Note: the PDK is modified. The flow below ran on ASAP7 with modified .lib files, in which the cells' delays, pin capacitances and power were randomly rescaled. The results are therefore not those of the original ASAP7. The other PDK files (.lef, .gds, wire RC) are unchanged.

[config.mk]
export PLATFORM = asap7
export DESIGN_NAME = btn_pulse_gen_flat
export DESIGN_NICKNAME = d
export VERILOG_FILES = /design/src/rtl/btn_pkg.sv /design/src/rtl/btn_pulse_gen_if.sv /design/src/rtl/sync2.sv /design/src/rtl/btn_pulse_gen.sv /design/src/flat_wrapper.sv
export SDC_FILE = /design/constraint.sdc
export NUM_CORES = 1
export LEC_CHECK = 0
export BUFFER_PORTS_ARGS = -buffer_cell BUFx2_ASAP7_75t_R
export CORE_MARGIN = 1.5
export CORE_UTILIZATION = 35
export CORNER = TC
export DETAILED_ROUTE_END_ITERATION = 8
export PLACE_DENSITY = 0.63
export REMOVE_ABC_BUFFERS = 1
export SETUP_SLACK_MARGIN = 20.0
export SLEW_MARGIN = 40
export SYNTH_ARGS = -nofsm -noshare
export SYNTH_HDL_FRONTEND = slang
export SYNTH_HIERARCHICAL = 1
export SYNTH_MINIMUM_KEEP_SIZE = 0
export SYNTH_SLANG_ARGS = --single-unit
export TC_NLDM_LIB_FILES = /design/modified/asap7sc7p5t_AO_RVT_TT_nldm_211120.lib /design/modified/asap7sc7p5t_INVBUF_RVT_TT_nldm_220122.lib /design/modified/asap7sc7p5t_OA_RVT_TT_nldm_211120.lib /design/modified/asap7sc7p5t_SIMPLE_RVT_TT_nldm_211120.lib /design/modified/asap7sc7p5t_SEQ_RVT_TT_nldm_220123.lib
[constraint.sdc]
# times in ps, capacitances in fF
create_clock -name clk -period 340 [get_ports clk]
set_clock_uncertainty 20 [all_clocks]
set_input_delay 34 -clock clk [delete_from_list [all_inputs] [get_ports clk]]
set_output_delay 34 -clock clk [all_outputs]
set_load 1 [all_outputs]
[src/rtl/btn_pkg.sv]
// Shared definitions for the pushbutton pulse generator: the debounce FSM
// state encoding and the default timing constants used by btn_pulse_gen.
package btn_pkg;

    typedef enum logic [1:0] {
        IDLE         = 2'd0,
        PRESS_WAIT   = 2'd1,
        PRESSED      = 2'd2,
        RELEASE_WAIT = 2'd3
    } btn_state_e;

    localparam int DEF_DEBOUNCE_CYCLES = 1_000_000;
    localparam int DEF_CNT_W           = 20;
    localparam int DEF_REPEAT_DELAY    = 50_000_000;
    localparam int DEF_REPEAT_PERIOD   = 10_000_000;

endpackage

[src/rtl/btn_pulse_gen_if.sv]
// Button bus: raw pushbutton level in, strobe and debounced level out.
// The slave modport is the generator side, the master modport is the
// side that owns the button and consumes the strobe.
interface btn_pulse_gen_if;

    logic btn_in;
    logic pulse_o;
    logic level_o;

    modport master (
        output btn_in,
        input  pulse_o,
        input  level_o
    );

    modport slave (
        input  btn_in,
        output pulse_o,
        output level_o
    );

endinterface

[src/rtl/sync2.sv]
// Two-flop synchronizer for a single asynchronous bit, cleared by reset.
module sync2 (
    input  logic clk,
    input  logic rst,
    input  logic d,
    output logic q
);

    logic meta;

    // Two back-to-back flops give the first one a full cycle to settle.
    always_ff @(posedge clk or posedge rst) begin
        if (rst) begin
            meta <= 1'b0;
            q    <= 1'b0;
        end else begin
            meta <= d;
            q    <= meta;
        end
    end

endmodule

[src/rtl/btn_pulse_gen.sv]
// Pushbutton debouncer and single-cycle pulse generator.
// The raw button is synchronized, qualified by a four-state debounce FSM,
// and each qualified press produces one registered strobe on pulse_o while
// level_o carries the debounced level.
// Optional feature: define BTN_AUTOREPEAT_EN to add hold-to-repeat strobes
// (first after REPEAT_DELAY held cycles, then every REPEAT_PERIOD cycles).
module btn_pulse_gen
    import btn_pkg::*;
#(
    parameter int DEBOUNCE_CYCLES = DEF_DEBOUNCE_CYCLES,
    parameter int CNT_W           = DEF_CNT_W,
    parameter int REPEAT_DELAY    = DEF_REPEAT_DELAY,
    parameter int REPEAT_PERIOD   = DEF_REPEAT_PERIOD
) (
    input  logic            clk,
    input  logic            rst,
    btn_pulse_gen_if.slave  bus
);

    localparam logic [CNT_W-1:0] DB_LAST = CNT_W'(DEBOUNCE_CYCLES - 1);
    localparam logic [CNT_W-1:0] CNT_MAX = {CNT_W{1'b1}};

    // Reject parameter sets the counters cannot represent at elaboration.
    if ((DEBOUNCE_CYCLES < 2) ||
        (longint'(DEBOUNCE_CYCLES) > ((longint'(1) << CNT_W) - 1)) ||
        (REPEAT_DELAY < 1) || (REPEAT_PERIOD < 1)) begin : g_param_check
        $error("btn_pulse_gen: timing parameter out of range");
    end

    logic             s;
    btn_state_e       state;
    btn_state_e       state_next;
    logic [CNT_W-1:0] cnt;
    logic [CNT_W-1:0] cnt_next;
    logic [CNT_W-1:0] cnt_inc;
    logic             pulse_q;
    logic             pulse_next;
    logic             level_q;
    logic             level_next;
    logic             repeat_fire;

    sync2 u_sync (
        .clk (clk),
        .rst (rst),
        .d   (bus.btn_in),
        .q   (s)
    );

    assign cnt_inc = (cnt == CNT_MAX) ? cnt : cnt + 1'b1;

    // State, debounce counter and both outputs are registered together.
    always_ff @(posedge clk or posedge rst) begin
        if (rst) begin
            state   <= IDLE;
            cnt     <= '0;
            pulse_q <= 1'b0;
            level_q <= 1'b0;
        end else begin
            state   <= state_next;
            cnt     <= cnt_next;
            pulse_q <= pulse_next;
            level_q <= level_next;
        end
    end

    // Debounce FSM: a level change must hold stable for DEBOUNCE_CYCLES samples.
    always_comb begin
        state_next = state;
        cnt_next   = cnt;
        case (state)
            IDLE: begin
                if (s) begin
                    state_next = PRESS_WAIT;
                    cnt_next   = '0;
                end
            end
            PRESS_WAIT: begin
                if (!s) begin
                    state_next = IDLE;
                end else if (cnt == DB_LAST) begin
                    state_next = PRESSED;
                end else begin
                    cnt_next = cnt_inc;
                end
            end
            PRESSED: begin
                if (!s) begin
                    state_next = RELEASE_WAIT;
                    cnt_next   = '0;
                end
            end
            RELEASE_WAIT: begin
                if (s) begin
                    state_next = PRESSED;
                end else if (cnt == DB_LAST) begin
                    state_next = IDLE;
                end else begin
                    cnt_next = cnt_inc;
                end
            end
            default: begin
                state_next = IDLE;
                cnt_next   = '0;
            end
        endcase
    end

    // Strobe on qualification (or repeat), never twice in a row; level follows the held states.
    always_comb begin
        pulse_next = ((state == PRESS_WAIT) && (state_next == PRESSED)) || repeat_fire;
        if (pulse_q) begin
            pulse_next = 1'b0;
        end
        level_next = (state_next == PRESSED) || (state_next == RELEASE_WAIT);
    end

`ifdef BTN_AUTOREPEAT_EN
    // The repeat counter is sized from the repeat timings, not from CNT_W,
    // because the hold delays are typically far longer than the debounce window.
    localparam int RPT_MAX = (REPEAT_DELAY > REPEAT_PERIOD) ? REPEAT_DELAY : REPEAT_PERIOD;
    localparam int RPT_W   = (RPT_MAX < 2) ? 1 : $clog2(RPT_MAX);
    localparam logic [RPT_W-1:0] DELAY_LAST  = RPT_W'(REPEAT_DELAY - 1);
    localparam logic [RPT_W-1:0] PERIOD_LAST = RPT_W'(REPEAT_PERIOD - 1);

    logic [RPT_W-1:0] rpt_cnt;
    logic             rpt_first;
    logic             rpt_hold;

    assign rpt_hold    = (state == PRESSED) && (state_next == PRESSED);
    assign repeat_fire = rpt_hold && (rpt_cnt == (rpt_first ? DELAY_LAST : PERIOD_LAST));

    // Count held cycles in PRESSED; any exit or fresh entry restarts the initial delay.
    always_ff @(posedge clk or posedge rst) begin
        if (rst) begin
            rpt_cnt   <= '0;
            rpt_first <= 1'b1;
        end else if (!rpt_hold) begin
            rpt_cnt   <= '0;
            rpt_first <= 1'b1;
        end else if (repeat_fire) begin
            rpt_cnt   <= '0;
            rpt_first <= 1'b0;
        end else begin
            rpt_cnt <= rpt_cnt + 1'b1;
        end
    end
`else
    assign repeat_fire = 1'b0;
`endif

    assign bus.pulse_o = pulse_q;
    assign bus.level_o = level_q;

endmodule
[src/flat_wrapper.sv]
// flat-port wrapper written by rule: the top's interface ports become plain ports
module btn_pulse_gen_flat import btn_pkg::*;
#(
    parameter int DEBOUNCE_CYCLES = DEF_DEBOUNCE_CYCLES,
    parameter int CNT_W           = DEF_CNT_W,
    parameter int REPEAT_DELAY    = DEF_REPEAT_DELAY,
    parameter int REPEAT_PERIOD   = DEF_REPEAT_PERIOD
)
  (clk, rst, bus_btn_in, bus_pulse_o, bus_level_o);
  btn_pulse_gen_if bus_i ();
  input  logic clk;
  input  logic rst;
  input wire logic [$bits(bus_i.btn_in)-1:0] bus_btn_in;
  output wire logic [$bits(bus_i.pulse_o)-1:0] bus_pulse_o;
  output wire logic [$bits(bus_i.level_o)-1:0] bus_level_o;
  assign bus_i.btn_in = bus_btn_in;
  assign bus_pulse_o = bus_i.pulse_o;
  assign bus_level_o = bus_i.level_o;
  btn_pulse_gen #(.DEBOUNCE_CYCLES(DEBOUNCE_CYCLES), .CNT_W(CNT_W), .REPEAT_DELAY(REPEAT_DELAY), .REPEAT_PERIOD(REPEAT_PERIOD)) u_core (.clk(clk), .rst(rst), .bus(bus_i));
endmodule
[asap7_excerpts/config.mk]
# From asap7/config.mk (excerpt)
# The design's config.mk overrides what is set with ?=.
export DONT_USE_CELLS          = *x1p*_ASAP7* *xp*_ASAP7*
export DONT_USE_CELLS          += SDF* ICG*
export IO_PLACER_H             ?= M4
export IO_PLACER_V             ?= M5
export MIN_ROUTING_LAYER       ?= M2
export MIN_CLK_ROUTING_LAYER   ?= M4
export MAX_ROUTING_LAYER       ?= M7
[asap7_excerpts/tech.lef]
# From asap7/lef/asap7_tech_1x_201209.lef (excerpt)
LAYER M2
  TYPE ROUTING ;
  DIRECTION HORIZONTAL ;
  WIDTH 0.018 ;
  PITCH 0.045 0.036 ;
END M2
LAYER M3
  TYPE ROUTING ;
  DIRECTION VERTICAL ;
  PITCH 0.036 ;
  WIDTH 0.018 ;
END M3
LAYER M4
  TYPE ROUTING ;
  DIRECTION HORIZONTAL ;
  PITCH 0.048 ;
  WIDTH 0.024 ;
END M4
LAYER M5
  TYPE ROUTING ;
  DIRECTION VERTICAL ;
  PITCH 0.048 ;
  WIDTH 0.024 ;
END M5
LAYER M6
  TYPE ROUTING ;
  DIRECTION HORIZONTAL ;
  PITCH 0.064 ;
  WIDTH 0.032 ;
END M6
LAYER M7
  TYPE ROUTING ;
  DIRECTION VERTICAL ;
  PITCH 0.064 ;
  WIDTH 0.032 ;
  TYPE ROUTING ;
  DIRECTION VERTICAL ;
END M7
# From asap7/lef/asap7sc7p5t_28_R_1x_220121a.lef (excerpt)
SITE asap7sc7p5t
  CLASS CORE ;
  SIZE 0.054 BY 0.270 ;
END asap7sc7p5t
[asap7_excerpts/setRC.tcl]
# From asap7/setRC.tcl (excerpt)
# Resistance in kohm and capacitance in fF, per um of wire. Final timing uses extracted values instead.
set_layer_rc -layer M2 -resistance 4.62311E-02 -capacitance 1.84542E-01
set_layer_rc -layer M3 -resistance 3.63251E-02 -capacitance 1.53955E-01
set_layer_rc -layer M4 -resistance 2.03083E-02 -capacitance 1.89434E-01
set_layer_rc -layer M5 -resistance 1.93005E-02 -capacitance 1.71593E-01
set_layer_rc -layer M6 -resistance 1.18619E-02 -capacitance 1.76146E-01
set_layer_rc -layer M7 -resistance 1.25311E-02 -capacitance 1.47030E-01
set_wire_rc -signal -resistance 3.23151E-02 -capacitance 1.73323E-01
set_wire_rc -clock -resistance 5.13971E-02 -capacitance 1.44549E-01
[asap7_excerpts/modified/cells.lib]
/* modified .lib: these are not the original PDK's values */
/* An excerpt, not the whole library; the values are the modified ones that the flow read. It holds,
   for a selection of cell families, the type with the most total area after synthesis of run 1.
   Some cells of the worst setup path after layout of run 1 are included. Some of that path's arcs
   have their delay table, with only the index points near the path's slews and loads. Of an arc's
   conditions, only those that set its delay on the path are kept. The other tables are samples, cut
   to their first index points. Units and nominal conditions, the same in each file, are given once.
   Other cells, attributes and tables are omitted. */
/* /design/modified/asap7sc7p5t_AO_RVT_TT_nldm_211120.lib (modified) */
library (asap7sc7p5t_AO_RVT_TT_nldm_211120) {
  delay_model : table_lookup;
  capacitive_load_unit (1,ff);
  leakage_power_unit : "1pW";
  time_unit : "1ps";
  voltage_unit : "1V";
  input_threshold_pct_fall : 50;
  input_threshold_pct_rise : 50;
  nom_voltage : 0.7;
  output_threshold_pct_fall : 50;
  output_threshold_pct_rise : 50;
  slew_lower_threshold_pct_fall : 10;
  slew_lower_threshold_pct_rise : 10;
  slew_upper_threshold_pct_fall : 90;
  slew_upper_threshold_pct_rise : 90;
  lu_table_template (delay_template_7x7_x1) {
    variable_1 : input_net_transition;
    variable_2 : total_output_net_capacitance;
  }
  cell (AO21x1_ASAP7_75t_R) {
    area : 0.08748;
    leakage_power () {
      value : 116.48;
    }
    pin (Y) {
      direction : output;
      function : "(A1 * A2) + (B)";
      max_capacitance : 46.08;
    }
    pin (A1) {
      direction : input;
      capacitance : 0.478181;
    }
    pin (A2) {
      direction : input;
      capacitance : 0.490217;
    }
    pin (B) {
      direction : input;
      capacitance : 0.490834;
    }
  }
  cell (AO221x1_ASAP7_75t_R) {
    area : 0.1458;
    pin (Y) {
      direction : output;
      function : "(A1 * A2) + (B1 * B2) + (C)";
      max_capacitance : 46.08;
      timing () {
        related_pin : "A2";
        timing_sense : positive_unate;
        timing_type : combinational;
        when : "(A1 * !B1 * !B2 * !C)";
        cell_rise (delay_template_7x7_x1) {
          index_1 ("40, 80");
          index_2 ("0.72, 1.44, 2.88");
          values ( \
            "38.5107, 42.6691, 49.9469", \
            "46.6552, 50.9395, 58.3132" \
          );
        }
      }
    }
    pin (A1) {
      direction : input;
      capacitance : 0.405843;
    }
    pin (A2) {
      direction : input;
      capacitance : 0.376341;
    }
    pin (B1) {
      direction : input;
      capacitance : 0.445339;
    }
    pin (B2) {
      direction : input;
      capacitance : 0.41706;
    }
    pin (C) {
      direction : input;
      capacitance : 0.414226;
    }
  }
}
/* /design/modified/asap7sc7p5t_INVBUF_RVT_TT_nldm_220122.lib (modified) */
library (asap7sc7p5t_INVBUF_RVT_TT_nldm_211120) {
  lu_table_template (delay_template_7x7_x1) {
    variable_1 : input_net_transition;
    variable_2 : total_output_net_capacitance;
  }
  power_lut_template (power_template_7x7_x1) {
    variable_1 : input_transition_time;
    variable_2 : total_output_net_capacitance;
  }
  cell (BUFx6f_ASAP7_75t_R) {
    area : 0.1458;
    leakage_power () {
      value : 343.788;
    }
    pin (Y) {
      direction : output;
      function : "A";
      max_capacitance : 184.32;
      timing () {
        related_pin : "A";
        timing_sense : positive_unate;
        timing_type : combinational;
        cell_rise (delay_template_7x7_x1) {
          index_1 ("5, 10, 20");
          index_2 ("2.88, 5.76, 11.52");
          values ( \
            "20.1238, 23.4412, 29.2672", \
            "22.4953, 25.8059, 31.6402", \
            "27.0239, 30.3211, 36.1311" \
          );
        }
      }
    }
    pin (A) {
      direction : input;
      capacitance : 0.866066;
    }
  }
  cell (INVx1_ASAP7_75t_R) {
    area : 0.04374;
    leakage_power () {
      value : 47.5777;
    }
    pin (Y) {
      direction : output;
      function : "!A";
      max_capacitance : 46.08;
      timing () {
        related_pin : "A";
        timing_sense : negative_unate;
        timing_type : combinational;
        cell_rise (delay_template_7x7_x1) {
          index_1 ("5, 10");
          index_2 ("0.72, 1.44, 2.88");
          values ( \
            "6.83808, 9.74284, 15.4197", \
            "8.61237, 11.4997, 17.1398" \
          );
        }
      }
      internal_power () {
        related_pin : "A";
        rise_power (power_template_7x7_x1) {
          index_1 ("5, 10");
          index_2 ("0.72, 1.44");
          values ( \
            "0.124008, 0.127252", \
            "0.118562, 0.121623" \
          );
        }
      }
    }
    pin (A) {
      direction : input;
      capacitance : 0.52074;
    }
  }
}
/* /design/modified/asap7sc7p5t_OA_RVT_TT_nldm_211120.lib (modified) */
library (asap7sc7p5t_OA_RVT_TT_nldm_211120) {
  lu_table_template (delay_template_7x7_x1) {
    variable_1 : input_net_transition;
    variable_2 : total_output_net_capacitance;
  }
  power_lut_template (power_template_7x7_x1) {
    variable_1 : input_transition_time;
    variable_2 : total_output_net_capacitance;
  }
  cell (OAI22x1_ASAP7_75t_R) {
    area : 0.1458;
    leakage_power () {
      value : 174.185;
    }
    pin (Y) {
      direction : output;
      function : "(!A1 * !A2) + (!B1 * !B2)";
      max_capacitance : 46.08;
      timing () {
        related_pin : "A1";
        timing_sense : negative_unate;
        timing_type : combinational;
        cell_rise (delay_template_7x7_x1) {
          index_1 ("5, 10, 20");
          index_2 ("0.72, 1.44");
          values ( \
            "9.60141, 12.35", \
            "10.7597, 13.5165", \
            "12.8829, 15.8916" \
          );
        }
      }
      internal_power () {
        related_pin : "B2";
        when : "(!A1 * A2 * !B1)";
        rise_power (power_template_7x7_x1) {
          index_1 ("5, 10");
          index_2 ("0.72, 1.44");
          values ( \
            "0.470942, 0.471971", \
            "0.463487, 0.463667" \
          );
        }
      }
    }
    pin (A1) {
      direction : input;
      capacitance : 0.781297;
    }
    pin (A2) {
      direction : input;
      capacitance : 0.881986;
    }
    pin (B1) {
      direction : input;
      capacitance : 0.714486;
    }
    pin (B2) {
      direction : input;
      capacitance : 0.818907;
    }
  }
}
/* /design/modified/asap7sc7p5t_SIMPLE_RVT_TT_nldm_211120.lib (modified) */
library (asap7sc7p5t_SIMPLE_RVT_TT_nldm_211120) {
  lu_table_template (delay_template_7x7_x1) {
    variable_1 : input_net_transition;
    variable_2 : total_output_net_capacitance;
  }
  cell (AND4x1_ASAP7_75t_R) {
    area : 0.10206;
    leakage_power () {
      value : 72.781;
    }
    pin (Y) {
      direction : output;
      function : "(A * B * C * D)";
      max_capacitance : 46.08;
      timing () {
        related_pin : "A";
        timing_sense : positive_unate;
        timing_type : combinational;
        cell_rise (delay_template_7x7_x1) {
          index_1 ("5, 10");
          index_2 ("0.72, 1.44");
          values ( \
            "34.0769, 39.4144", \
            "35.5374, 40.9206" \
          );
        }
      }
    }
    pin (A) {
      direction : input;
      capacitance : 0.517319;
    }
    pin (B) {
      direction : input;
      capacitance : 0.480693;
    }
    pin (C) {
      direction : input;
      capacitance : 0.477894;
    }
    pin (D) {
      direction : input;
      capacitance : 0.493968;
    }
  }
  cell (NAND2x1_ASAP7_75t_R) {
    area : 0.08748;
    leakage_power () {
      value : 84.849;
    }
    pin (Y) {
      direction : output;
      function : "(!A) + (!B)";
      max_capacitance : 46.08;
    }
    pin (A) {
      direction : input;
      capacitance : 0.762441;
    }
    pin (B) {
      direction : input;
      capacitance : 0.762555;
    }
  }
  cell (NAND2x2_ASAP7_75t_R) {
    area : 0.1458;
    pin (Y) {
      direction : output;
      function : "(!A) + (!B)";
      max_capacitance : 92.16;
      timing () {
        related_pin : "A";
        timing_sense : negative_unate;
        timing_type : combinational;
        cell_rise (delay_template_7x7_x1) {
          index_1 ("20, 40");
          index_2 ("2.88, 5.76, 11.52, 23.04");
          values ( \
            "25.4184, 33.3688, 49.0246, 80.2301", \
            "34.3854, 43.6371, 59.4576, 90.2538" \
          );
        }
      }
    }
    pin (A) {
      direction : input;
      capacitance : 1.47998;
    }
    pin (B) {
      direction : input;
      capacitance : 1.57043;
    }
  }
  cell (NOR2x1_ASAP7_75t_R) {
    area : 0.08748;
    leakage_power () {
      value : 68.1121;
    }
    pin (Y) {
      direction : output;
      function : "(!A * !B)";
      max_capacitance : 46.08;
      timing () {
        related_pin : "A";
        timing_sense : negative_unate;
        timing_type : combinational;
        cell_rise (delay_template_7x7_x1) {
          index_1 ("5, 10");
          index_2 ("0.72, 1.44, 2.88");
          values ( \
            "13.3894, 17.437, 25.4109", \
            "15.5586, 19.6382, 27.6535" \
          );
        }
      }
    }
    pin (A) {
      direction : input;
      capacitance : 0.801088;
    }
    pin (B) {
      direction : input;
      capacitance : 0.813744;
    }
  }
  cell (OR3x1_ASAP7_75t_R) {
    area : 0.08748;
    leakage_power () {
      value : 120.52;
    }
    pin (Y) {
      direction : output;
      function : "(A) + (B) + (C)";
      max_capacitance : 46.08;
      timing () {
        related_pin : "C";
        timing_sense : positive_unate;
        timing_type : combinational;
        cell_fall (delay_template_7x7_x1) {
          index_1 ("10, 20, 40");
          index_2 ("1.44, 2.88");
          values ( \
            "35.9379, 42.4831", \
            "38.2297, 44.7479", \
            "42.3254, 48.8886" \
          );
        }
      }
    }
    pin (A) {
      direction : input;
      capacitance : 0.561934;
    }
    pin (B) {
      direction : input;
      capacitance : 0.525409;
    }
    pin (C) {
      direction : input;
      capacitance : 0.525681;
    }
  }
  cell (OR3x2_ASAP7_75t_R) {
    area : 0.10206;
    pin (Y) {
      direction : output;
      function : "(A) + (B) + (C)";
      max_capacitance : 92.16;
      timing () {
        related_pin : "C";
        timing_sense : positive_unate;
        timing_type : combinational;
        cell_fall (delay_template_7x7_x1) {
          index_1 ("20, 40");
          index_2 ("2.88, 5.76");
          values ( \
            "46.5836, 53.8757", \
            "50.8525, 58.1273" \
          );
        }
      }
    }
    pin (A) {
      direction : input;
      capacitance : 0.561887;
    }
    pin (B) {
      direction : input;
      capacitance : 0.523556;
    }
    pin (C) {
      direction : input;
      capacitance : 0.551447;
    }
  }
  cell (OR4x1_ASAP7_75t_R) {
    area : 0.10206;
    pin (Y) {
      direction : output;
      function : "(A) + (B) + (C) + (D)";
      max_capacitance : 46.08;
      timing () {
        related_pin : "B";
        timing_sense : positive_unate;
        timing_type : combinational;
        cell_fall (delay_template_7x7_x1) {
          index_1 ("20, 40");
          index_2 ("1.44, 2.88, 5.76");
          values ( \
            "45.7646, 53.0185, 65.1683", \
            "50.8542, 58.1526, 70.2889" \
          );
        }
      }
    }
    pin (A) {
      direction : input;
      capacitance : 0.566366;
    }
    pin (B) {
      direction : input;
      capacitance : 0.524262;
    }
    pin (C) {
      direction : input;
      capacitance : 0.520388;
    }
    pin (D) {
      direction : input;
      capacitance : 0.53887;
    }
  }
  cell (TIEHIx1_ASAP7_75t_R) {
    area : 0.04374;
    leakage_power () {
      value : 0.57871;
    }
    pin (H) {
      direction : output;
      function : "1";
    }
  }
  cell (XNOR2x2_ASAP7_75t_R) {
    area : 0.16038;
    leakage_power () {
      value : 210.518;
    }
    pin (Y) {
      direction : output;
      function : "(A * B) + (!A * !B)";
      max_capacitance : 92.16;
      timing () {
        related_pin : "A";
        timing_sense : positive_unate;
        timing_type : combinational;
        when : "B";
        cell_rise (delay_template_7x7_x1) {
          index_1 ("5, 10, 20");
          index_2 ("1.44, 2.88");
          values ( \
            "28.6004, 33.4272", \
            "30.1084, 34.9345", \
            "33.0446, 37.8547" \
          );
        }
      }
    }
    pin (A) {
      direction : input;
      capacitance : 0.865663;
    }
    pin (B) {
      direction : input;
      capacitance : 0.83691;
    }
  }
}
/* /design/modified/asap7sc7p5t_SEQ_RVT_TT_nldm_220123.lib (modified) */
library (asap7sc7p5t_SEQ_RVT_TT_nldm_220123) {
  lu_table_template (delay_template_7x7) {
    variable_1 : input_net_transition;
    variable_2 : total_output_net_capacitance;
  }
  power_lut_template (passive_power_template_7x1) {
    variable_1 : input_transition_time;
  }
  cell (DFFASRHQNx1_ASAP7_75t_R) {
    area : 0.37908;
    leakage_power () {
      value : 323.182;
    }
    pin (QN) {
      direction : output;
      function : "IQN";
      max_capacitance : 46.08;
      timing () {
        related_pin : "CLK";
        timing_sense : non_unate;
        timing_type : rising_edge;
        cell_fall (delay_template_7x7) {
          index_1 ("40, 80");
          index_2 ("1.44, 2.88");
          values ( \
            "82.6583, 93.5687", \
            "92.5201, 103.434" \
          );
        }
      }
    }
    pin (CLK) {
      direction : input;
      capacitance : 0.351803;
      internal_power () {
        when : "(!D * !RESETN * !SETN * !QN)";
        rise_power (passive_power_template_7x1) {
          index_1 ("5, 10");
          values ( \
            "0.18691, 0.184876" \
          );
        }
      }
    }
    pin (D) {
      direction : input;
      capacitance : 0.426876;
    }
    pin (RESETN) {
      direction : input;
      capacitance : 0.56224;
    }
    pin (SETN) {
      direction : input;
      capacitance : 0.820382;
    }
    ff (IQN,IQNN) {
      clear : "!SETN";
      clocked_on : "CLK";
      next_state : "!D";
      preset : "!RESETN";
    }
  }
}
# results with the modified .lib
== Use of the excerpt's cells after synthesis of run 1 ==
{| class="wikitable"
|+ Cells by type
! cell type !! count !! area (µm²)
|-
| DFFASRHQNx1 || 25 || 9.477
|-
| OAI22x1 || 9 || 1.312
|-
| INVx1 || 23 || 1.006
|-
| OR3x1 || 11 || 0.962
|-
| NAND2x1 || 9 || 0.787
|-
| NOR2x1 || 9 || 0.787
|-
| BUFx6f || 5 || 0.729
|-
| AND4x1 || 6 || 0.612
|-
| AO21x1 || 7 || 0.612
|-
| OR4x1 || 6 || 0.612
|-
| AO221x1 || 3 || 0.437
|-
| XNOR2x2 || 2 || 0.321
|-
| NAND2x2 || 2 || 0.292
|-
| OR3x2 || 1 || 0.102
|-
| TIEHIx1 || 2 || 0.087
|-
| other types (15) || 46 || 5.001
|-
| all cells || 166 || 23.138
|}

== Worst setup path after layout of run 1, arc by arc ==
Loads are pin plus wire capacitance. Wire resistance can move a delay away from a plain table lookup.

* Path kind: register to register
* Clock arrival at the launching flip-flop: 66.2 ps

{| class="wikitable"
|+ Arc by arc
! cell type !! arc !! edges !! input wire delay (ps) !! input slew (ps) !! fanout !! load capacitance (fF) !! arc delay (ps)
|-
| DFFASRHQNx1 || CLK to QN || rise to fall || 0.0 || 54.2 || 2 || 1.90 || 89.5
|-
| OR4x1 || B to Y || fall to fall || 0.1 || 38.1 || 3 || 2.89 || 57.4
|-
| OR3x1 || C to Y || fall to fall || 0.6 || 32.8 || 2 || 1.83 || 42.5
|-
| OR3x2 || C to Y || fall to fall || 0.2 || 22.2 || 3 || 3.50 || 48.5
|-
| NAND2x2 || A to Y || fall to rise || 0.4 || 24.4 || 10 || 7.44 || 40.0
|-
| AO221x1 || A2 to Y || rise to rise || 0.5 || 56.8 || 1 || 0.79 || 42.3
|}

* Arrival: 388.4 ps
* Data required time: 366.8 ps
* Setup slack: -21.6 ps

# results with the modified .lib
==> impl_metrics.toml, run 1 <==
[routing]
drtIter0Drc = 57
drc = 0
vias = 1746
ant_nets = 0
wl_per_cell_um = 1.65
viasPerCell = 6.13
firstDrtPassIters = 2
totalWireLength_um = 471

[logic_synthesis]
synth_top_area_share_pct = 41.0
yosys_warnings = 34
synth_area_leaders = "DFFASRHQNx1 (41%), OAI22x1 (5.7%), OA211x2 (5.0%)"
ys_seq_elements = 25
postSynthCellCount = 166
syn-mean-instance-area_um2 = 0.139
post-synth-top-area-cell = "DFFASRHQNx1"
netlist_area_um2 = 23.1
yosysSeqAreaShare_pct = 41.0
synth_cell_types = 30

[timing]
grt_setup_unrepaired = "yes"
drv_slew = 0
timing.final.ws_setup_ps = -21.6
worst_pin_slew_ps = 167
min_period_ps = 362
relSlewSlack_pct = 47.8
timing.fmax_mhz = 2770
tns_ps = -255
setup_viol = 19
hold_viol_final = 0
fin_crit_sh_pct = 106
whs_ps = 0.260

[global_routing]
grt-ovfl-total = 0
grt_max_degree = 24
grt_pass1_wl_um = 770
grt_use_total_pct = 4.79
grt_pass1_vias = 1668

[floorplan]
die_w_um = 11.1
fp.dieH_um = 11.1
die_area_um2 = 124
rows = 29
io_pins = 5
start_util_pct = 36.5
core-area_um2 = 63.4

[place]
portBuffers = 4
gp_congestion = 0.532
post-place-ws_ps = -19.3
dp_hpwl_um = 335
dp_cells = 270

[clock_network]
cts_sinks = 25
cts_buffers = 3
h-tree-depth = 1
clk_pin_slew_ps = 54
cts_max_path_buffers = 2
cts-root-buf = "BUFx2"
insertion_delay_ps = 67
cts_tree = "built"

[power]
max-vdd-ir-drop_uv = 1220
p_leak_nw = 27.3
p_per_area_nw_per_um2 = 3620

[finish]
final_common_cell = "BUFx6f"
drive_gt1_share_pct = 36.1
fin_cells = 285
final_net_count = 231
antenna_cells = 0
area_growth_pct = 33.0
final_cell_mix = "BUFx6f (35), DFFASRHQNx1 (25), TIEHIx1 (25)"

[worst_setup_path]
worst_setup_path_end_kind = "register"
path_class = "register to register"
reg2reg_depth = 5
crit_arrival_ps = 388
crit_path_max_fanout = 10
cp.required_ps = 367
worst_setup_path_start_kind = "register"

[outcome]
violations = "setup timing"
status = "finished, violations left"

[hold_path]
hold_path.class = "primary input to async pin"

[job]
maxCapViolations = 0
[final cells by class]
class	instances	area (um^2)
fillers	313	32.7
tie cells	25	1.09
clock buffers	3	0.219
repair buffers	46	5.92
multi-input cells	101	11.1
clock inverters	1	0.0583
flip-flops and latches	25	9.48
well taps	58	1.69
inverters	26	1.22
[final timing paths]
kind,from,to,slack [ps]
max,u_core/cnt[2],u_core/cnt[16],-22
min,rst,u_core/bus.level_o,0.3
max reg2reg,u_core/cnt[2],u_core/cnt[16],-22
min reg2reg,u_core/u_sync/meta,u_core/u_sync/q,37
max in group asynchronous,rst,u_core/cnt[11],262
min in group clk,bus_btn_in,u_core/u_sync/meta,12
[what timing repair did]
item | 4_1_cts | 5_1_grt
endpoints found under the hold margin | 26 | 0
hold buffers | 6 | 0
gates cloned | 2 | 0
setup buffers | 3 | 0
resized for setup | 4 | 0
pin swaps | 27 | 4
setup endpoints to repair | 20 | 21
[worst max-delay path, cell delays in order, from the launching register on]
cell and delay (ps):
DFFASRHQNx1 90, OR4x1 57, OR3x1 42, OR3x2 48, NAND2x2 40, AO221x1 42
[power breakdown]
part | total (W) | internal, W | switching, W
clock | 0.0000329 | 0.00000924 | 0.0000237
sequential | 0.0000433 | 0.0000403 | 0.00000299
combinational | 0.0000351 | 0.0000187 | 0.0000164
total | 0.000111 | 0.0000682 | 0.0000430
[synthesized netlist by cell type]
library cell / instances
DFFASRHQNx1: 25
INVx1: 23
OR3x1: 11
OA211x2: 10
NAND2x1: 9
NOR2x1: 9
OAI22x1: 9
AO21x1: 7
AND4x1: 6
OR2x2: 6
OR4x1: 6
BUFx2: 5
BUFx6f: 5
AND2x2: 3
AO221x1: 3
INVx3: 3
OAI21x1: 3
OR5x1: 3
AND3x1: 2
AOI21x1: 2
BUFx3: 2
NAND2x2: 2
NOR3x1: 2
OA31x2: 2
TIEHIx1: 2
XNOR2x2: 2
AO222x2: 1
OA21x2: 1
OA22x2: 1
OR3x2: 1
[layer usage]
| layer | wire, um | GRT usage, % |
|---|---|---|
| M2 | 188 | 11.0 |
| M3 | 244 | 10.2 |
| M4 | 35 | 1.01 |
| M5 | 3 | 0.704 |
| M6 | 0 | 0 |
| M7 | 0 | 0 |
[stage by stage]
step / instance area [um^2] / utilization (%) / total power (W)
2_1_floorplan: 22.9 / - / 0.0000631
3_3_place_gp: 29.4 / 46.3 / 0.0000775
3_5_place_dp: 29.4 / 46.3 / 0.0000776
4_1_cts: 30.8 / 48.5 / 0.000111
5_1_grt: 30.8 / 48.5 / 0.000116
6_report: 30.8 / 48.5 / 0.000111
[registers in the layout, summed over array words and instances (netlist names)]
name,cells
u_core/u_sync/q,1
u_core/u_sync/meta,1
u_core/bus.level_o,1
u_core/cnt,20
u_core/state,1
u_core/bus.pulse_o,1
[logic make-up after synthesis]
kind of cell,count (synthesis),synth area share (%)
compound gates,39,21.5
xor+xnor,2,1.39
buf+inv,38,10.8
flops,25,41.0
other cells,2,0.378
simple gates,60,25.0
(Power assumes the default switching activity.)
==> run 2: changes to the inputs <==
--- a/config.mk
+++ b/config.mk
@@ -10,7 +10,6 @@
 export CORE_UTILIZATION = 35
 export CORNER = TC
 export DETAILED_ROUTE_END_ITERATION = 8
-export PLACE_DENSITY = 0.63
 export REMOVE_ABC_BUFFERS = 1
 export SETUP_SLACK_MARGIN = 20.0
 export SLEW_MARGIN = 40
# results with the modified .lib
==> run 2 against run 1 <==
  * Sequential share of layout area down 0.42 points
  * Final cell count is 1.1% higher
  * Total power up 1.6%
  * The flow finishes with violations (hold timing, setup timing)
  * Combinational power grew 10%
  * Wire length decreased by 0.85%
  * Highest routed layer unchanged
  * Sequential power is essentially flat
==> impl_metrics.toml, run 2 (same netlist as run 1, synthesis figures left out) <==
[finish]
multi_input_area_um2 = 11.2
fillerInstances = 347
final_net_count = 234
final_util_pct = 49.2
antenna_cells = 0
final_common_cell = "BUFx6f"
fin_area_um2 = 31.2
regMostFlops = "u_core/cnt"
area_growth_pct = 34.8
final_cell_mix = "BUFx6f (36), DFFASRHQNx1 (25), TIEHIx1 (25)"
drive_gt1_share_pct = 37.4
regArea_um2 = 9.48
largest_reg_flops = 20

[global_routing]
gr-usage-m2_pct = 11.2
grtUsagem3_pct = 9.61
grt_use_total_pct = 4.73
grt_pass1_wl_um = 753
top_usage_layer = "M2"
grt-ovfl-total = 0
use_m4_pct = 0.552
grt_pass1_vias = 1612
grt_max_degree = 24

[place]
dpl_cell_area_um2 = 29.2
post-place-ws_ps = -19.9
dp_hpwl_um = 331
portBuffers = 4
gp_congestion = 0.519

[power]
max-vdd-ir-drop_uv = 1170
p_per_area_nw_per_um2 = 3620
p_leak_nw = 27.8
p_total_w = 0.000113

[worst_setup_path]
crit_arrival_ps = 384
max_stage_delay_ps = 89
path_class = "register to register"
r2r_setup_slack_ps = -22
cp_slowest_cell = "DFFASRHQNx1"
crit_family = "simple AND/OR/NAND/NOR gates"
crit_chain = "OR4x1, OR3x1, OR3x2, BUFx6f, OA211x2, OAI22x1"
cp.required_ps = 362
cp.buffers_inverters = 1
worst_setup_path_end_kind = "register"
worst_setup_path_start_kind = "register"
crit_path_max_fanout = 7

[routing]
ant_nets = 0
wl_m4_um = 26
totalWireLength_um = 467
firstDrtPassIters = 4
drc = 0
m2Wirelength_um = 201
viasPerCell = 6.11
vias = 1760
wl_per_cell_um = 1.62
drtIter0Drc = 29
wl_m3_um = 231

[timing]
worst_pin_slew_ps = 157
timing.final.ws_setup_ps = -22.5
drv_slew = 0
fin_crit_sh_pct = 107
relSlewSlack_pct = 51.0
setup_viol = 20
hold_viol_final = 1
grt_setup_unrepaired = "yes"
min_period_ps = 362
whs_ps = -0.0599
timing.fmax_mhz = 2760

[clock_network]
cts-root-buf = "BUFx2"
clk_pin_slew_ps = 51
cts_tree = "built"
cts_buffers = 3
insertion_delay_ps = 65
cts_max_path_buffers = 2
h-tree-depth = 1
cts_sinks = 25

[floorplan]
fp.dieH_um = 11.1
io_pins = 5
core-area_um2 = 63.4
die_w_um = 11.1
rows = 29
die_area_um2 = 124
start_util_pct = 36.5

[hold_path]
hold_path.class = "primary input to async pin"

[outcome]
violations = "hold timing, setup timing"
status = "finished, violations left"

[job]
maxCapViolations = 0
==> run 2: changes by cell type in the layout (fill, tap and decap cells not counted) <==
cell     before  now
INVx1        23   22
BUFx4f        0    1
NAND2x2       2    3
INVx2         1    2
BUFx6f       35   36
==> run 2: cell type report <==
type,count,share of cell area (%)
multi-input combinational,102,36.0
sequential,25,30.4
timing repair buffer,48,19.8
tap,58,5.42
inverter,26,3.97
tie,25,3.51
clock buffer,3,0.701
clock inverter,1,0.187
==> run 2: report_power, final <==
group | internal (W) | switching, W | leakage [nW]
Clock | 0.00000920 | 0.0000220 | 0.219
Combinational | 0.0000214 | 0.0000171 | 23.5
Sequential | 0.0000403 | 0.00000296 | 4.13
Total | 0.0000709 | 0.0000421 | 27.8
==> run 2: repair_timing <==
| action | CTS | global route |
|---|---|---|
| endpoints found under the setup margin | 21 | 21 |
| gates resized for setup | 0 | 5 |
| pin swaps | 6 | 20 |
| hold endpoints to repair | 26 | 0 |
| setup buffers | 4 | 2 |
| cloned | 2 | 1 |
| hold buffers | 6 | 0 |
==> run 2: worst paths after layout <==
check	start	end	cells past startpoint
worst max-delay path	u_core/cnt[1]	u_core/cnt[12]	6
worst min-delay path	rst	u_core/bus.level_o	3
worst max register to register	u_core/cnt[1]	u_core/cnt[12]	6
worst min register to register	u_core/u_sync/meta	u_core/u_sync/q	1
max in group asynchronous	rst	u_core/cnt[11]	3
min in group clk	bus_btn_in	u_core/u_sync/meta	4
==> run 2: stage by stage <==
step,TNS (ps),std cells
after floorplan,-935,177
after global placement,-220,269
after detailed placement,-219,269
after CTS,-319,285
after global routing,-435,288
final,-281,288
==> run 2: worst reg2reg max path, stage by stage (launching register included) <==
cell and delay, ps:
DFFASRHQNx1 89, OR4x1 52, OR3x1 40, OR3x2 53
BUFx6f 37, OA211x2 37, OAI22x1 11
==> run 2: layer usage <==
layer	vias to the layer above	part of all wire [%]
M2	1010	43
M3	64	49
M4	6	5.6
M6	0	0
M1	680	-
M7	-	0
M5	0	1.7
==> run 3: changes to the inputs <==
--- a/config.mk
+++ b/config.mk
@@ -6,12 +6,12 @@
 export NUM_CORES = 1
 export LEC_CHECK = 0
 export BUFFER_PORTS_ARGS = -buffer_cell BUFx2_ASAP7_75t_R
-export CORE_MARGIN = 1.5
+export CORE_MARGIN = 1
 export CORE_UTILIZATION = 35
 export CORNER = TC
+export CTS_BUF_LIST = BUFx8_ASAP7_75t_R BUFx16f_ASAP7_75t_R
 export DETAILED_ROUTE_END_ITERATION = 8
 export REMOVE_ABC_BUFFERS = 1
-export SETUP_SLACK_MARGIN = 20.0
 export SLEW_MARGIN = 40
 export SYNTH_ARGS = -nofsm -noshare
 export SYNTH_HDL_FRONTEND = slang
# results with the modified .lib
==> run 3 against run 2 <==
  * The run ends with setup timing unresolved
  * Global-route usage increased by 1.3 points
  * Final cell count down 2.4%
  * Via count down 2.7%
  * Setup slack better by 12 ps
  * Flip-flop and latch count is the same
  * Sequential power is essentially flat
  * First-iteration DRC count up 59%
  * Total power up 15%
  * Sequential share of layout area is 0.52 points higher
  * Non-clock buffer count fell by 7
  * Wire length is 0.21% lower
  * Largest cell class unchanged
  * Largest power group is now clock
  * Highest routed layer unchanged
==> impl_metrics.toml, run 3 (same netlist as run 1, synthesis figures left out) <==
[outcome]
status = "finished, violations left"
violations = "setup timing"

[power]
power_frac_seq_pct = 33.3
swShare_pct = 32.8
clkPwrFrac_pct = 39.5
p_per_area_nw_per_um2 = 4250
max-vdd-ir-drop_uv = 1430
p_switching_w = 0.0000428
combPwrFrac_pct = 27.2
internal_power_w = 0.0000874
p_leak_nw = 26.7
p_total_w = 0.000130

[clock_network]
clk_pin_slew_ps = 22
cts_buffers = 3
cts-root-buf = "BUFx8"
insertion_delay_ps = 62
h-tree-depth = 1
cts_sinks = 25
cts_max_path_buffers = 2
cts_tree = "built"

[timing]
setup_viol = 18
fin_crit_sh_pct = 103
min_period_ps = 351
grt_setup_unrepaired = "yes"
timing.fmax_mhz = 2850
drv_slew = 0
whs_ps = 2.19
hold_viol_final = 0
worst_pin_slew_ps = 159
relSlewSlack_pct = 50.3
timing.final.ws_setup_ps = -10.9

[routing]
firstDrtPassIters = 4
totalWireLength_um = 466
drtIter0Drc = 46
vias = 1713
wl_per_cell_um = 1.66
viasPerCell = 6.10
drc = 0
ant_nets = 0

[place]
portBuffers = 4
gp_congestion = 0.540
dp_cells = 268
dp_hpwl_um = 329

[worst_setup_path]
reg2reg_depth = 6
worst_setup_path_end_kind = "register"
crit_path_max_fanout = 11
worst_setup_path_start_kind = "register"
crit_arrival_ps = 372
cp.required_ps = 361
path_class = "register to register"

[finish]
area_growth_pct = 32.5
final_common_cell = "BUFx6f"
fin_cells = 281
final_cell_mix = "BUFx6f (30), DFFASRHQNx1 (25), TIEHIx1 (25)"
regMostFlops = "u_core/cnt"
antenna_cells = 0
final_net_count = 227
drive_gt1_share_pct = 34.5
largest_reg_flops = 20

[floorplan]
die_area_um2 = 103
start_util_pct = 36.5
die_w_um = 10.1
fp.dieH_um = 10.1
core-area_um2 = 63.4
rows = 29
io_pins = 5

[global_routing]
grt_max_degree = 24
grt_use_total_pct = 6.04
grt-ovfl-total = 0
grt_pass1_vias = 1564
grt_pass1_wl_um = 765

[job]
maxCapViolations = 0

[hold_path]
whs_path_depth = 3
hold_path.class = "primary input to register"
[run 3: what timing repair did]
action | 4_1_cts | 5_1_grt
cloned | 2 | 0
hold buffers | 5 | 0
hold endpoints to repair | 26 | 0
endpoints found under the setup margin | 20 | 20
gates resized for setup | 3 | 0
setup buffers | 1 | 1
pin swaps | 17 | 1
[run 3: final timing paths]
| check | startpoint | end | slack (ps) |
|---|---|---|---|
| worst min register to register | u_core/u_sync/meta | u_core/u_sync/q | 40 |
| worst max-delay path | u_core/state[0] | u_core/cnt[8] | -11 |
| worst max register to register | u_core/state[0] | u_core/cnt[8] | -11 |
| worst min-delay path | bus_btn_in | u_core/u_sync/meta | 2 |
| min in group asynchronous | rst | u_core/cnt[7] | 10 |
| max in group asynchronous | rst | u_core/cnt[1] | 259 |
[run 3: routing by layer]
layer | up-vias | global-route usage, % | wire length (um)
M7 | - | 0 | 0
M6 | 0 | 0 | 0
M5 | 0 | 1.90 | 7
M4 | 3 | 0.852 | 23
M3 | 59 | 12.1 | 231
M2 | 985 | 14.5 | 204
M1 | 666 | - | -
[run 3: worst max-delay path, stage by stage, from the launching register on]
cell	delay, ps
DFFASRHQNx1	78
OR5x1	64
OR5x1	52
OA31x2	35
BUFx12f	33
OA211x2	37
OAI22x1	11
[run 3: area by class of cell]
class                           instances  area, um^2
Inverter                               26        1.22
Sequential cell                        25        9.48
Multi-Input combinational cell        102        11.2
Clock buffer                            3       0.525
Fill cell                             340        32.8
Tie cell                               25        1.09
Tap cell                               58        1.69
Clock inverter                          1      0.0437
Timing Repair Buffer                   41        5.38
[run 3: power by group through the flow]
stage	clock network, W	registers (W)	logic (W)
final	0.0000514	0.0000434	0.0000354
after global routing	0.0000541	0.0000437	0.0000374
after detailed placement	0	0.0000446	0.0000335
after CTS	0.0000520	0.0000435	0.0000353
after global placement	0	0.0000446	0.0000332
after floorplan	0	0.0000467	0.0000164
[run 3: per-stage QoR]
stage / worst slack [ps] / util, % / cell area (um^2) / TNS, ps
detailed placement: -20.1 / 45.9 / 29.1 / -235
global placement: -19.5 / 45.9 / 29.1 / -223
CTS: -10.2 / 48.1 / 30.5 / -112
finish: -10.9 / 48.3 / 30.7 / -128
global route: -16.8 / 48.3 / 30.7 / -249
floorplan: -61.5 / - / 22.9 / -935
